<file path="config.mk">
export PLATFORM = asap7
export DESIGN_NAME = stopwatch_counter
export DESIGN_NICKNAME = d
export VERILOG_FILES = /design/src/rtl/stopwatch_counter.sv
export SDC_FILE = /design/constraint.sdc
export NUM_CORES = 1
export LEC_CHECK = 0
export BUFFER_PORTS_ARGS = -buffer_cell BUFx2_ASAP7_75t_R
export CAP_MARGIN = 15
export CORE_AREA = 1 1 10.8 11
export CORNER = BC
export DETAILED_ROUTE_END_ITERATION = 16
export DIE_AREA = 0 0 11.8 12
export PLACE_DENSITY_LB_ADDON = 0.3
export SYNTH_ARGS = -nofsm -noshare
export SYNTH_HDL_FRONTEND = slang
export SYNTH_SLANG_ARGS = --single-unit
</file>
<file path="constraint.sdc">
# times in ps, capacitances in fF
create_clock -name clk -period 260 [get_ports clk]
set_input_delay 26 -clock clk [delete_from_list [all_inputs] [get_ports clk]]
set_output_delay 26 -clock clk [all_outputs]
set_load 5 [all_outputs]
</file>
<file path="src/rtl/stopwatch_counter.sv">
// Centisecond stopwatch datapath: prescaler plus cascaded BCD MM:SS.cc count, driven by a 2-bit mode code.
// Optional lap/split display snapshot when STOPWATCH_LAP_EN is defined.
module stopwatch_counter #(
    parameter int CLK_FREQ_HZ = 100000000,
    parameter int TICK_HZ     = 100,
    parameter int PRE_W       = 20
) (
    input  logic       clk,
    input  logic       reset,
    input  logic [1:0] en,
`ifdef STOPWATCH_LAP_EN
    input  logic       lap,
`endif
    output logic [3:0] cs_ones,
    output logic [3:0] cs_tens,
    output logic [3:0] s_ones,
    output logic [3:0] s_tens,
    output logic [3:0] m_ones,
    output logic [3:0] m_tens,
    output logic       tick,
    output logic       running,
    output logic       overflow
`ifdef STOPWATCH_LAP_EN
    ,
    output logic       lap_hold
`endif
);

    localparam int               DIV      = CLK_FREQ_HZ / TICK_HZ;
    localparam logic [PRE_W-1:0] PRE_LAST = PRE_W'(DIV - 1);
    // Wrap value per digit, least significant (cs_ones) in the low nibble.
    localparam logic [23:0]      DIGIT_MAX = {4'd5, 4'd9, 4'd5, 4'd9, 4'd9, 4'd9};

    typedef enum logic [1:0] {
        MODE_CLEAR = 2'd0,
        MODE_RUN   = 2'd1,
        MODE_HOLD  = 2'd2
    } mode_t;

    mode_t            mode;
    logic [PRE_W-1:0] pre;
    logic [23:0]      live;
    logic [24:0]      live_inc;
    logic [23:0]      disp;

    // Returns {rollover_carry, next_digits}.
    function automatic logic [24:0] bcd_inc(input logic [23:0] d);
        logic [23:0] n;
        logic        c;
        n = d;
        c = 1'b1;
        for (int i = 0; i < 6; i++) begin
            if (c) begin
                if (d[i*4 +: 4] == DIGIT_MAX[i*4 +: 4]) begin
                    n[i*4 +: 4] = 4'd0;
                end else begin
                    n[i*4 +: 4] = d[i*4 +: 4] + 4'd1;
                    c = 1'b0;
                end
            end
        end
        return {c, n};
    endfunction

    assign live_inc = bcd_inc(live);
    assign running  = (mode == MODE_RUN);

`ifdef STOPWATCH_LAP_EN
    logic        lap_q;
    logic [23:0] snap;
`endif

    always_ff @(posedge clk or negedge reset) begin
        if (!reset) begin
            mode     <= MODE_CLEAR;
            pre      <= '0;
            live     <= '0;
            tick     <= 1'b0;
            overflow <= 1'b0;
`ifdef STOPWATCH_LAP_EN
            lap_q    <= 1'b0;
            lap_hold <= 1'b0;
            snap     <= '0;
`endif
        end else begin
            tick <= 1'b0;
`ifdef STOPWATCH_LAP_EN
            lap_q <= lap;
`endif
            case (en)
                2'b00: begin
                    mode     <= MODE_CLEAR;
                    pre      <= '0;
                    live     <= '0;
                    overflow <= 1'b0;
`ifdef STOPWATCH_LAP_EN
                    lap_hold <= 1'b0;
                    snap     <= '0;
`endif
                end
                2'b01: begin
                    mode <= MODE_RUN;
                    if (pre == PRE_LAST) begin
                        pre  <= '0;
                        live <= live_inc[23:0];
                        tick <= 1'b1;
                        if (live_inc[24]) overflow <= 1'b1;
                    end else begin
                        pre <= pre + 1'b1;
                    end
`ifdef STOPWATCH_LAP_EN
                    // Snapshot takes the pre-edge live value, i.e. what the display shows now.
                    if (lap && !lap_q) begin
                        if (lap_hold) begin
                            lap_hold <= 1'b0;
                        end else begin
                            snap     <= live;
                            lap_hold <= 1'b1;
                        end
                    end
`endif
                end
                default: mode <= MODE_HOLD;
            endcase
        end
    end

`ifdef STOPWATCH_LAP_EN
    assign disp = lap_hold ? snap : live;
`else
    assign disp = live;
`endif

    assign {m_tens, m_ones, s_tens, s_ones, cs_tens, cs_ones} = disp;

endmodule

</file>
* After elaboration in Yosys (flattened, before gate mapping) *
Index checks and enable logic that the tools add are counted.

storage, ports and cells
  bits in registers = 48
  output and inout port bits = 27

cells by class
  $add $sub $neg = 7
  muxes and demuxes = 32
  equality and inequality tests = 16
  reductions and logical operators = 9

operator list
  kind                                                             number
  24-bit one-hot mux with 2 select lines                           1
  4-bit 2-to-1 mux                                                 11
  20-bit one-hot mux with 2 select lines                           1
  4-bit by 1-bit adder with 4-bit output, second input constant    6
  24-bit 2-to-1 mux                                                1
  20-bit by 1-bit adder with 20-bit output, second input constant  1
  20-bit == test, second input constant                            1
  20-bit 2-to-1 mux                                                1
  3-bit AND reduction                                              6
  4-bit == test, second input constant                             4
  1-bit 2-to-1 mux                                                 15
  2-bit != test, second input constant                             7
  4-bit by 3-bit == test with 1-bit output, second input constant  2
  2-bit by 1-bit == test with 1-bit output, second input constant  2
  2-bit one-hot mux with 2 select lines                            1
  2-bit zero test                                                  1
  1-bit one-hot mux with 2 select lines                            1
  2-bit AND reduction                                              1
  2-bit nonzero test                                               1

* Logic depth before layout (Yosys ltp) *
Gate-level depths: netlist of run 1.

  word-level depth = 10
  gate-level depth with buffers = 9
  depth with buffers taken out = 7

* Worst setup path before layout of run 1 *
No wires, ideal clock.

  path kind = reg2reg
  start = register pre[0]
  end = register pre[18]
  slack = 4.2 ps
  setup time = 15.4 ps
  cell stages (with the launch flop) = 9
  arrival time = 240.5 ps
  clock period less this slack = 255.8 ps
  path through = DFFASRHQNx1 -> BUFx6f -> OR4x1 -> BUFx6f -> OR3x2 -> OR5x1 -> OR4x2 -> OR3x1 -> OAI21x1

on the way
  cells in the longest elaborated chain, start to end = 3
  elaborated cells on any way between the ends = 4
  those cells by class = 1 x add/sub; 1 x eq/ne; 2 x mux

ends and longest elaborated chain
  item                                                                        line      RTL
  start, declared                                                             41        logic [PRE_W-1:0] pre;
  start signal, assigned                                                      109       pre <= pre + 1'b1;
  20-bit by 1-bit adder with 20-bit output or 20-bit == test (tied branches)  109, 103
  20-bit 2-to-1 mux *                                                         103       if (pre == PRE_LAST) begin
  20-bit one-hot mux with 2 select lines *                                    90        case (en)

Every way passes the cells marked *; elsewhere a longest branch is shown, timed or not.
A chain may end at the register's enable or synchronous reset.

* Final worst setup path of run 1 *
  start = register pre[5]
  end = register pre[18]

Same word-level chain as after synthesis.

==> results of run 1 <==
-- worst paths after layout --
check / start / to / slack [ps] / cells past startpoint
worst min-delay path: en[1] / mode[1] / 8 / 2
worst max-delay path: pre[5] / pre[18] / 10 / 6
max in group asynchronous: reset / pre[15] / 218 / 1
worst max register to register: pre[5] / pre[18] / 10 / 6
worst min register to register: overflow / overflow / 40 / 1
min in group asynchronous: reset / disp[23] / 8 / 1
-- cell usage after synthesis (all sizes together) --
cell type and n:
AO32 3, AO21 29, DFFASRHQN 48, AND3 7
OR3 24, AOI211 1, BUF 14, NOR2 12
OA211 5, AND2 9, AND4 7, INV 38
XOR2 2, NAND3 1, OAI22 6, OR4 14
TIEHI 1, OAI21 11, OA21 20, OA31 1
OR5 5, AND5 3, XNOR2 1, OA33 1
NAND2 11, NOR3 3, OR2 11, AOI21 15
-- report_power, final --
part	internal [mW]	switching (mW)	total, mW
Sequential	0.218	0.0336	0.252
Clock	0.0491	0.0953	0.144
Combinational	0.0809	0.107	0.188
-- area by class of cell --
| cell class | count | area, um2 | area share, % |
|---|---|---|---|
| Multi-Input combinational cell | 202 | 20.67 | 42.16 |
| Sequential cell | 48 | 18.20 | 37.11 |
| Timing Repair Buffer | 46 | 3.587 | 7.315 |
| Tap cell | 72 | 2.100 | 4.282 |
| Tie cell | 48 | 2.100 | 4.282 |
| Inverter | 38 | 1.662 | 3.390 |
| Clock buffer | 6 | 0.5395 | 1.100 |
| Clock inverter | 2 | 0.1750 | 0.3568 |
-- stage by stage --
| step | utilization, % | area [um2] | hold WS [ps] |
|---|---|---|---|
| after CTS | 51.61 | 49.03 | 8.669 |
| after detailed placement | 50.86 | 48.32 | 39.17 |
| after floorplan | - | 43.80 | 9.097 |
| after global routing | 51.61 | 49.03 | 5.893 |
| final | 51.61 | 49.03 | 7.532 |
| after global placement | 50.86 | 48.32 | 39.28 |
-- sequential cells by signal, indices dropped and copies added (netlist names) --
register,cells
overflow,1
mode,2
disp,24
pre,20
tick,1
-- metal layers --
layer,wire (um),track usage [%],part of all wire (%)
M2,313,16.50,40
M3,398,13.76,50
M4,58,1.659,7.3
M5,22,1.912,2.8
M6,0,0,0
M7,0,0,0
-- worst max-delay path: stages, from the launching register on --
cell and delay [ps]:
DFFASRHQNx1 60, OR4x1 36, OR3x2 33, OR5x1 37, OR4x2 39, OR3x1 25
OAI21x1 6
-- logic make-up (layout without fill, tap and decap cells) --
| logic type | after synthesis | count (layout) | synth area share [%] |
|---|---|---|---|
| AOI/OAI and AO/OA | 92 | 92 | 23.89 |
| other | 1 | 48 | 0.1048 |
| xor gates and xnor gates | 3 | 3 | 1.153 |
| DFF | 48 | 48 | 43.59 |
| buffers and inverters | 52 | 92 | 6.776 |
| and+or+nand+nor | 107 | 107 | 24.48 |
==> results.py, run 1 <==
metrics = {
    "grt": {
        "grt_max_degree": 49,
        "grt-ovfl-total": 0,
        "grt_usage_pct": 6.912,
        "grt_pass1_wl_um": 1313,
        "grt_pass1_vias": 2870,
    },
    "synth": {
        "ys_warn_count": 1,
        "synth-seq-cells": 48,
        "seq_area_frac_synth_pct": 43.59,
        "synth_cell_types": 32,
        "yosys.area.top_type_share_pct": 43.59,
        "syn_inst": 303,
        "syn_area_per_cell_um2": 0.1378,
        "yosys.area.top_type": "DFFASRHQNx1",
        "synthTopCellsByArea": "DFFASRHQNx1 (44%), AO21x1 (5.9%), OA21x2 (4.9%)",
        "synth_area_um2": 41.74,
    },
    "layout": {
        "instances_no_fill": 462,
        "syn2layout_area_growth_pct": 17.46,
        "nNetsFinal": 393,
        "n_fill_cell": 531,
        "num_antenna_cells": 0,
        "mostFrequentLayoutCells": "DFFASRHQNx1 (48), TIEHIx1 (48), INVx1 (38)",
        "layout-drive-gt1-share_pct": 27.44,
    },
    "clock_network": {
        "clock_sinks": 48,
        "clock_path_buffers": 2,
        "cts_tree": "done",
        "cts.clk_slew.worst_paths_ps": 33,
        "clock_latency_ps": 44,
        "postCtsHoldBufs": 0,
        "ctsResizeCount": 0,
        "cts_setup_buffers": 0,
        "cts_root_buf": "BUFx2",
        "cts_inserted_buffers": 5,
        "cts_max_level": 2,
    },
    "timing": {
        "fin_setup_tns_ps": 0,
        "hold_viol": 0,
        "finalClockSkew_ps": 5.683,
        "final_max_slew_viol_count": 0,
        "finalCriticalPeriod_ps": 250.5,
        "fin_crit_sh_pct": 96.33,
        "relSlewSlack_pct": 50.63,
        "max_freq_mhz": 3993,
        "worst_slack_ps": 9.533,
        "rsz0062_at_grt": "false",
        "tightest_slew_ps": 158.0,
        "setup_viol": 0,
    },
    "floorplan": {
        "die_height_um": 12,
        "io_pins": 31,
        "core-area_um2": 95.00,
        "die_w_um": 11.80,
        "rows": 36,
        "die_area_um2": 141.6,
        "initial_utilization_pct": 43.94,
    },
    "route": {
        "viasPerCell": 6.851,
        "first_iter_violations": 59,
        "ant_nets": 0,
        "firstDrtPassIters": 4,
        "vias": 3165,
        "drc": 0,
        "wl_per_cell_um": 1.714,
        "wl_um": 792,
    },
    "min_path": {
        "min_path_type": "in -> reg",
    },
    "worst_setup_path": {
        "end_kind": "flip-flop",
        "cp_max_fo": 6,
        "critical_path_arrival_ps": 278,
        "cp-start-kind": "flip-flop",
        "worstSetupPathType": "reg -> reg",
        "worstPathRequired_ps": 288,
    },
    "placed_design": {
        "hpwl_um": 586.3,
        "dp.cells": 454,
        "gp_congestion": 0.5340,
        "dp_slack_ps": 15.65,
        "io_buffer_count": 30,
    },
    "power_and_ir_drop": {
        "ir_drop_uv": 4491,
        "p_leak_nw": 22.79,
        "power_uw": 584.4,
        "p_per_area_nw_per_um2": 11920,
    },
    "job": {
        "max-cap-violations": 0,
    },
    "status": {
        "outcome": "finished, final reports clean",
    },
}
(Power assumes the default switching activity.)
==> run 2: changes to the inputs <==
Clock period 260 ps to 245 ps, I/O delays scaled along.
==> run 2 against run 1 <==
Via count is 0.32% higher. Sequential power is 4% higher. Setup slack gained 3.4 ps. Power up 9.4%. Critical path depth rose by 1. Final cell count is 2.2% higher. Clock power up 13%. Core utilization rose by 1.0 points. Clock skew fell by 1.2 ps. Register-to-register slack better by 3 ps. Maximum frequency increased by 7.9%. Largest cell class unchanged.
==> results.py, run 2 (same netlist as run 1, synthesis figures left out) <==
metrics = {
    "power_and_ir_drop": {
        "p_leak_nw": 24.10,
        "ir_drop_uv": 3999,
        "p_per_area_nw_per_um2": 12800,
    },
    "worst_setup_path": {
        "worstSetupPathType": "reg -> reg",
        "cp_max_fo": 4,
        "slowest_delay_ps": 48,
        "worstPathRequired_ps": 275,
        "critical_path_buf_inv_count": 1,
        "path_cells": "OR4x1, OR3x2, OR5x1, BUFx3, OR2x2, OR3x1, AOI21x1",
        "cp-start-kind": "flip-flop",
        "end_kind": "flip-flop",
        "critical_path_arrival_ps": 262,
        "slowest_stage": "DFFASRHQNx1",
        "path_delay_family": "simple AND/OR/NAND/NOR gates",
    },
    "route": {
        "first_iter_violations": 129,
        "viasPerCell": 6.727,
        "wl_per_cell_um": 1.697,
        "ant_nets": 0,
        "wl_um": 801,
        "firstDrtPassIters": 3,
        "vias": 3175,
        "drc": 0,
    },
    "layout": {
        "num_antenna_cells": 0,
        "largest_register_ffs": 24,
        "nNetsFinal": 403,
        "syn2layout_area_growth_pct": 19.73,
        "layout-drive-gt1-share_pct": 29.25,
        "n_fill_cell": 526,
        "utilization_pct": 52.61,
        "mostFrequentLayoutCells": "DFFASRHQNx1 (48), TIEHIx1 (48), INVx1 (38)",
    },
    "floorplan": {
        "die_w_um": 11.80,
        "initial_utilization_pct": 43.94,
        "core-area_um2": 95.00,
        "die_area_um2": 141.6,
        "rows": 36,
        "io_pins": 31,
        "die_height_um": 12,
    },
    "placed_design": {
        "io_buffer_count": 30,
        "gp_congestion": 0.5393,
        "hpwl_um": 591.7,
    },
    "grt": {
        "grt_pass1_vias": 2946,
        "grt_max_degree": 49,
        "grt-ovfl-total": 0,
        "grt_usage_pct": 6.997,
        "grt_pass1_wl_um": 1343,
    },
    "clock_network": {
        "clock_sinks": 48,
        "cts_max_level": 2,
        "clock_latency_ps": 43,
        "cts_setup_buffers": 0,
        "cts_tree": "done",
        "clock_path_buffers": 2,
        "cts_inserted_buffers": 5,
        "cts_root_buf": "BUFx2",
        "cts.clk_slew.worst_paths_ps": 34,
    },
    "job": {
        "max-cap-violations": 0,
    },
    "timing": {
        "finalCriticalPeriod_ps": 232.0,
        "tightest_slew_ps": 168.8,
        "fin_crit_sh_pct": 94.71,
        "rsz0062_at_grt": "false",
        "setup_viol": 0,
        "final_max_slew_viol_count": 0,
        "max_freq_mhz": 4310,
        "fin_setup_tns_ps": 0,
        "relSlewSlack_pct": 47.24,
        "hold_viol": 0,
        "finalClockSkew_ps": 4.474,
    },
    "status": {
        "outcome": "finished, final reports clean",
    },
    "min_path": {
        "min_path_type": "in -> async",
    },
}
-- run 2: area by class of cell --
cell class	count	area (um2)	share of cell area, %
tie cells	48	2.100	4.201
flip-flops and latches	48	18.20	36.41
repair buffers	56	4.491	8.985
multi-input cells	202	20.67	41.37
clock inverters	2	0.1604	0.3209
clock buffers	6	0.5978	1.196
well taps	72	2.100	4.201
inverters	38	1.662	3.326
-- run 2: power by group --
group	internal (mW)	switching, mW	total, mW
clock	0.0613	0.102	0.163
sequential	0.232	0.0296	0.261
combinational	0.0940	0.121	0.215
-- run 2: stage by stage --
step                instance area (um2)  hold slack (ps)  setup WS, ps  instances  power [mW]
CTS                               49.98            5.063         11.77        472      0.6419
floorplan                         43.80            7.597        -8.437        350      0.4257
global route                      49.98            3.348         6.220        472      0.6630
finish                            49.98            2.704         12.97        472      0.6396
global placement                  49.08            28.77         21.23        462      0.4805
detailed placement                49.08            28.83         19.42        462      0.4828
-- run 2: metal layers --
layer	track usage, %	share of wire, %	routed length [um]
M7	0	0	0
M6	0	0	0
M5	1.712	2.4	19
M4	1.745	7.4	59
M3	14.12	51	405
M2	16.62	39	316
-- run 2: worst paths after layout --
check	depth (start not counted)	to	slack (ps)	startpoint
hold / removal	1	disp[23]	3	reset
setup / recovery	7	pre[17]	13	pre[3]
max in group asynchronous	1	mode[0]	203	reset
min in group clk	3	mode[1]	5	en[1]
setup reg to reg	7	pre[17]	13	pre[3]
hold reg to reg	1	overflow	40	overflow
-- run 2: repair_timing --
action,CTS,global route
gates resized for setup,0,0
hold buffers,2,0
endpoints found under the hold margin,1,0
==> run 3: changes to the inputs <==
Settings changed: ABC_CLOCK_PERIOD_IN_PS set to 245, CTS_BUF_LIST set to BUFx8_ASAP7_75t_R.
==> run 3 against run 2 <==
Die area did not move. Flip-flop and latch count did not move. Count of clock-buffer cells in the layout down 1. Clock skew shrank 1.7 ps. First-iteration DRC count fell by 36%. Hold slack better by 9.5 ps. Sequential power about the same. Clock power is 25% higher. Routed wire length fell by 0.25%. Final cell count stayed put. Non-clock buffer count stayed put. Critical path type unchanged. Sequential share of layout area fell by 0.24 points.
==> results.py, run 3 (same netlist as run 1, synthesis figures left out) <==
metrics = {
    "grt": {
        "grt_pass1_wl_um": 1336,
        "grt_usage_pct": 6.993,
        "grt-ovfl-total": 0,
        "grt_max_degree": 49,
        "grt_pass1_vias": 2927,
    },
    "power_and_ir_drop": {
        "ir_drop_uv": 5760,
        "p_leak_nw": 24.45,
        "p_per_area_nw_per_um2": 13560,
    },
    "route": {
        "ant_nets": 0,
        "firstDrtPassIters": 2,
        "drc": 0,
        "viasPerCell": 6.729,
        "wl_um": 799,
        "first_iter_violations": 82,
        "vias": 3176,
        "wl_per_cell_um": 1.693,
    },
    "layout": {
        "multi_input_area_um2": 20.67,
        "syn2layout_area_growth_pct": 20.54,
        "nNetsFinal": 403,
        "n_fill_cell": 524,
        "seq_area_um2": 18.20,
        "largest_register_ffs": 24,
        "utilization_pct": 52.96,
        "layout-drive-gt1-share_pct": 29.25,
        "mostFrequentLayoutCells": "DFFASRHQNx1 (48), TIEHIx1 (48), INVx1 (38)",
        "num_antenna_cells": 0,
    },
    "placed_design": {
        "gp_congestion": 0.5393,
        "io_buffer_count": 30,
        "hpwl_um": 591.7,
    },
    "timing": {
        "relSlewSlack_pct": 48.08,
        "hold_viol": 0,
        "max_freq_mhz": 4394,
        "finalClockSkew_ps": 2.742,
        "holdWs_ps": 12.20,
        "finalCriticalPeriod_ps": 227.6,
        "rsz0062_at_grt": "false",
        "tightest_slew_ps": 166.1,
        "setup_viol": 0,
        "fin_crit_sh_pct": 92.89,
        "final_max_slew_viol_count": 0,
    },
    "floorplan": {
        "die_height_um": 12,
        "die_area_um2": 141.6,
        "rows": 36,
        "core-area_um2": 95.00,
        "initial_utilization_pct": 43.94,
        "die_w_um": 11.80,
        "io_pins": 31,
    },
    "worst_setup_path": {
        "cp-start-kind": "flip-flop",
        "cp_max_fo": 4,
        "worstPathRequired_ps": 269,
        "r2r-end": "pre[17]",
        "worstSetupPathType": "reg -> reg",
        "r2r-start": "pre[3]",
        "critical_path_arrival_ps": 252,
        "r2r_cells": 7,
        "end_kind": "flip-flop",
        "rrSetupSlack_ps": 17,
    },
    "clock_network": {
        "cts_inserted_buffers": 5,
        "cts_max_level": 2,
        "cts_root_buf": "BUFx8",
        "cts_setup_buffers": 0,
        "clock_path_buffers": 2,
        "clock_sinks": 48,
        "ctsResizeCount": 0,
        "cts.clk_slew.worst_paths_ps": 15,
        "cts_tree": "done",
        "clock_latency_ps": 38,
    },
    "min_path": {
        "worstHoldStart": "en[1]",
        "min_path_type": "in -> reg",
        "worstHoldEndpoint": "mode[1]",
        "min_path_cells": 3,
    },
    "status": {
        "outcome": "finished, final reports clean",
    },
    "job": {
        "max-cap-violations": 0,
    },
}
-- run 3: cell count changes in the layout (fill, tap and decap cells not counted) --
cell    previous run  this run
BUFx2             37        32
BUFx8              0         5
BUFx12             1         0
INVx2              0         1
-- run 3: worst max path at each step --
stage,startpoint,end,slack [ps],depth (start not counted)
CTS,pre[3],pre[17],17,7
detailed placement,pre[3],pre[17],19,7
floorplan,pre[0],pre[18],-8,8
global placement,pre[3],pre[17],21,7
finish,pre[3],pre[17],17,7
global route,pre[3],pre[17],11,7
-- run 3: layer usage --
metal,wire length [um],global-route usage [%],vias to the layer above
M4,57,1.745,19
M1,-,-,1214
M7,0,0,-
M6,0,0,0
M3,400,13.99,141
M5,20,1.884,0
M2,320,16.60,1802
-- run 3: metrics by stage --
stage,cells,worst slack [ps],power [mW],setup TNS [ps],cell area (um2)
2_1_floorplan,350,-8.437,0.4257,-11.49,43.80
3_3_place_gp,462,21.23,0.4805,0,49.08
5_1_grt,472,10.61,0.7058,0,50.32
6_report,472,17.42,0.6822,0,50.32
3_5_place_dp,462,19.42,0.4828,0,49.08
4_1_cts,471,16.54,0.6851,0,50.24
-- run 3: critical path, stage by stage, from the launching register on --
cell,delay (ps)
DFFASRHQNx1,43
OR4x1,37
OR3x2,29
OR5x1,34
BUFx3,18
OR2x2,20
OR3x1,22
AOI21x1,9
-- run 3: final cells by class --
class                      instances  area share, %
clock buffer                       5          1.739
timing repair buffer              56          8.925
tie                               48          4.173
inverter                          38          3.303
clock inverter                     3         0.4347
multi-input combinational        202          41.09
sequential                        48          36.16
tap                               72          4.173
-- run 3: timing repair --
action / 4_1_cts / 5_1_grt
hold buffers: 1 / 1
hold endpoints to repair: 1 / 1
endpoints found under the setup margin: 0 / 0
-- run 3: power by group --
| group | internal (mW) | switching [mW] | total, mW |
|---|---|---|---|
| clock network | 0.0988 | 0.105 | 0.204 |
| logic | 0.0939 | 0.122 | 0.215 |
| registers | 0.233 | 0.0295 | 0.262 |
| total | 0.426 | 0.256 | 0.682 |
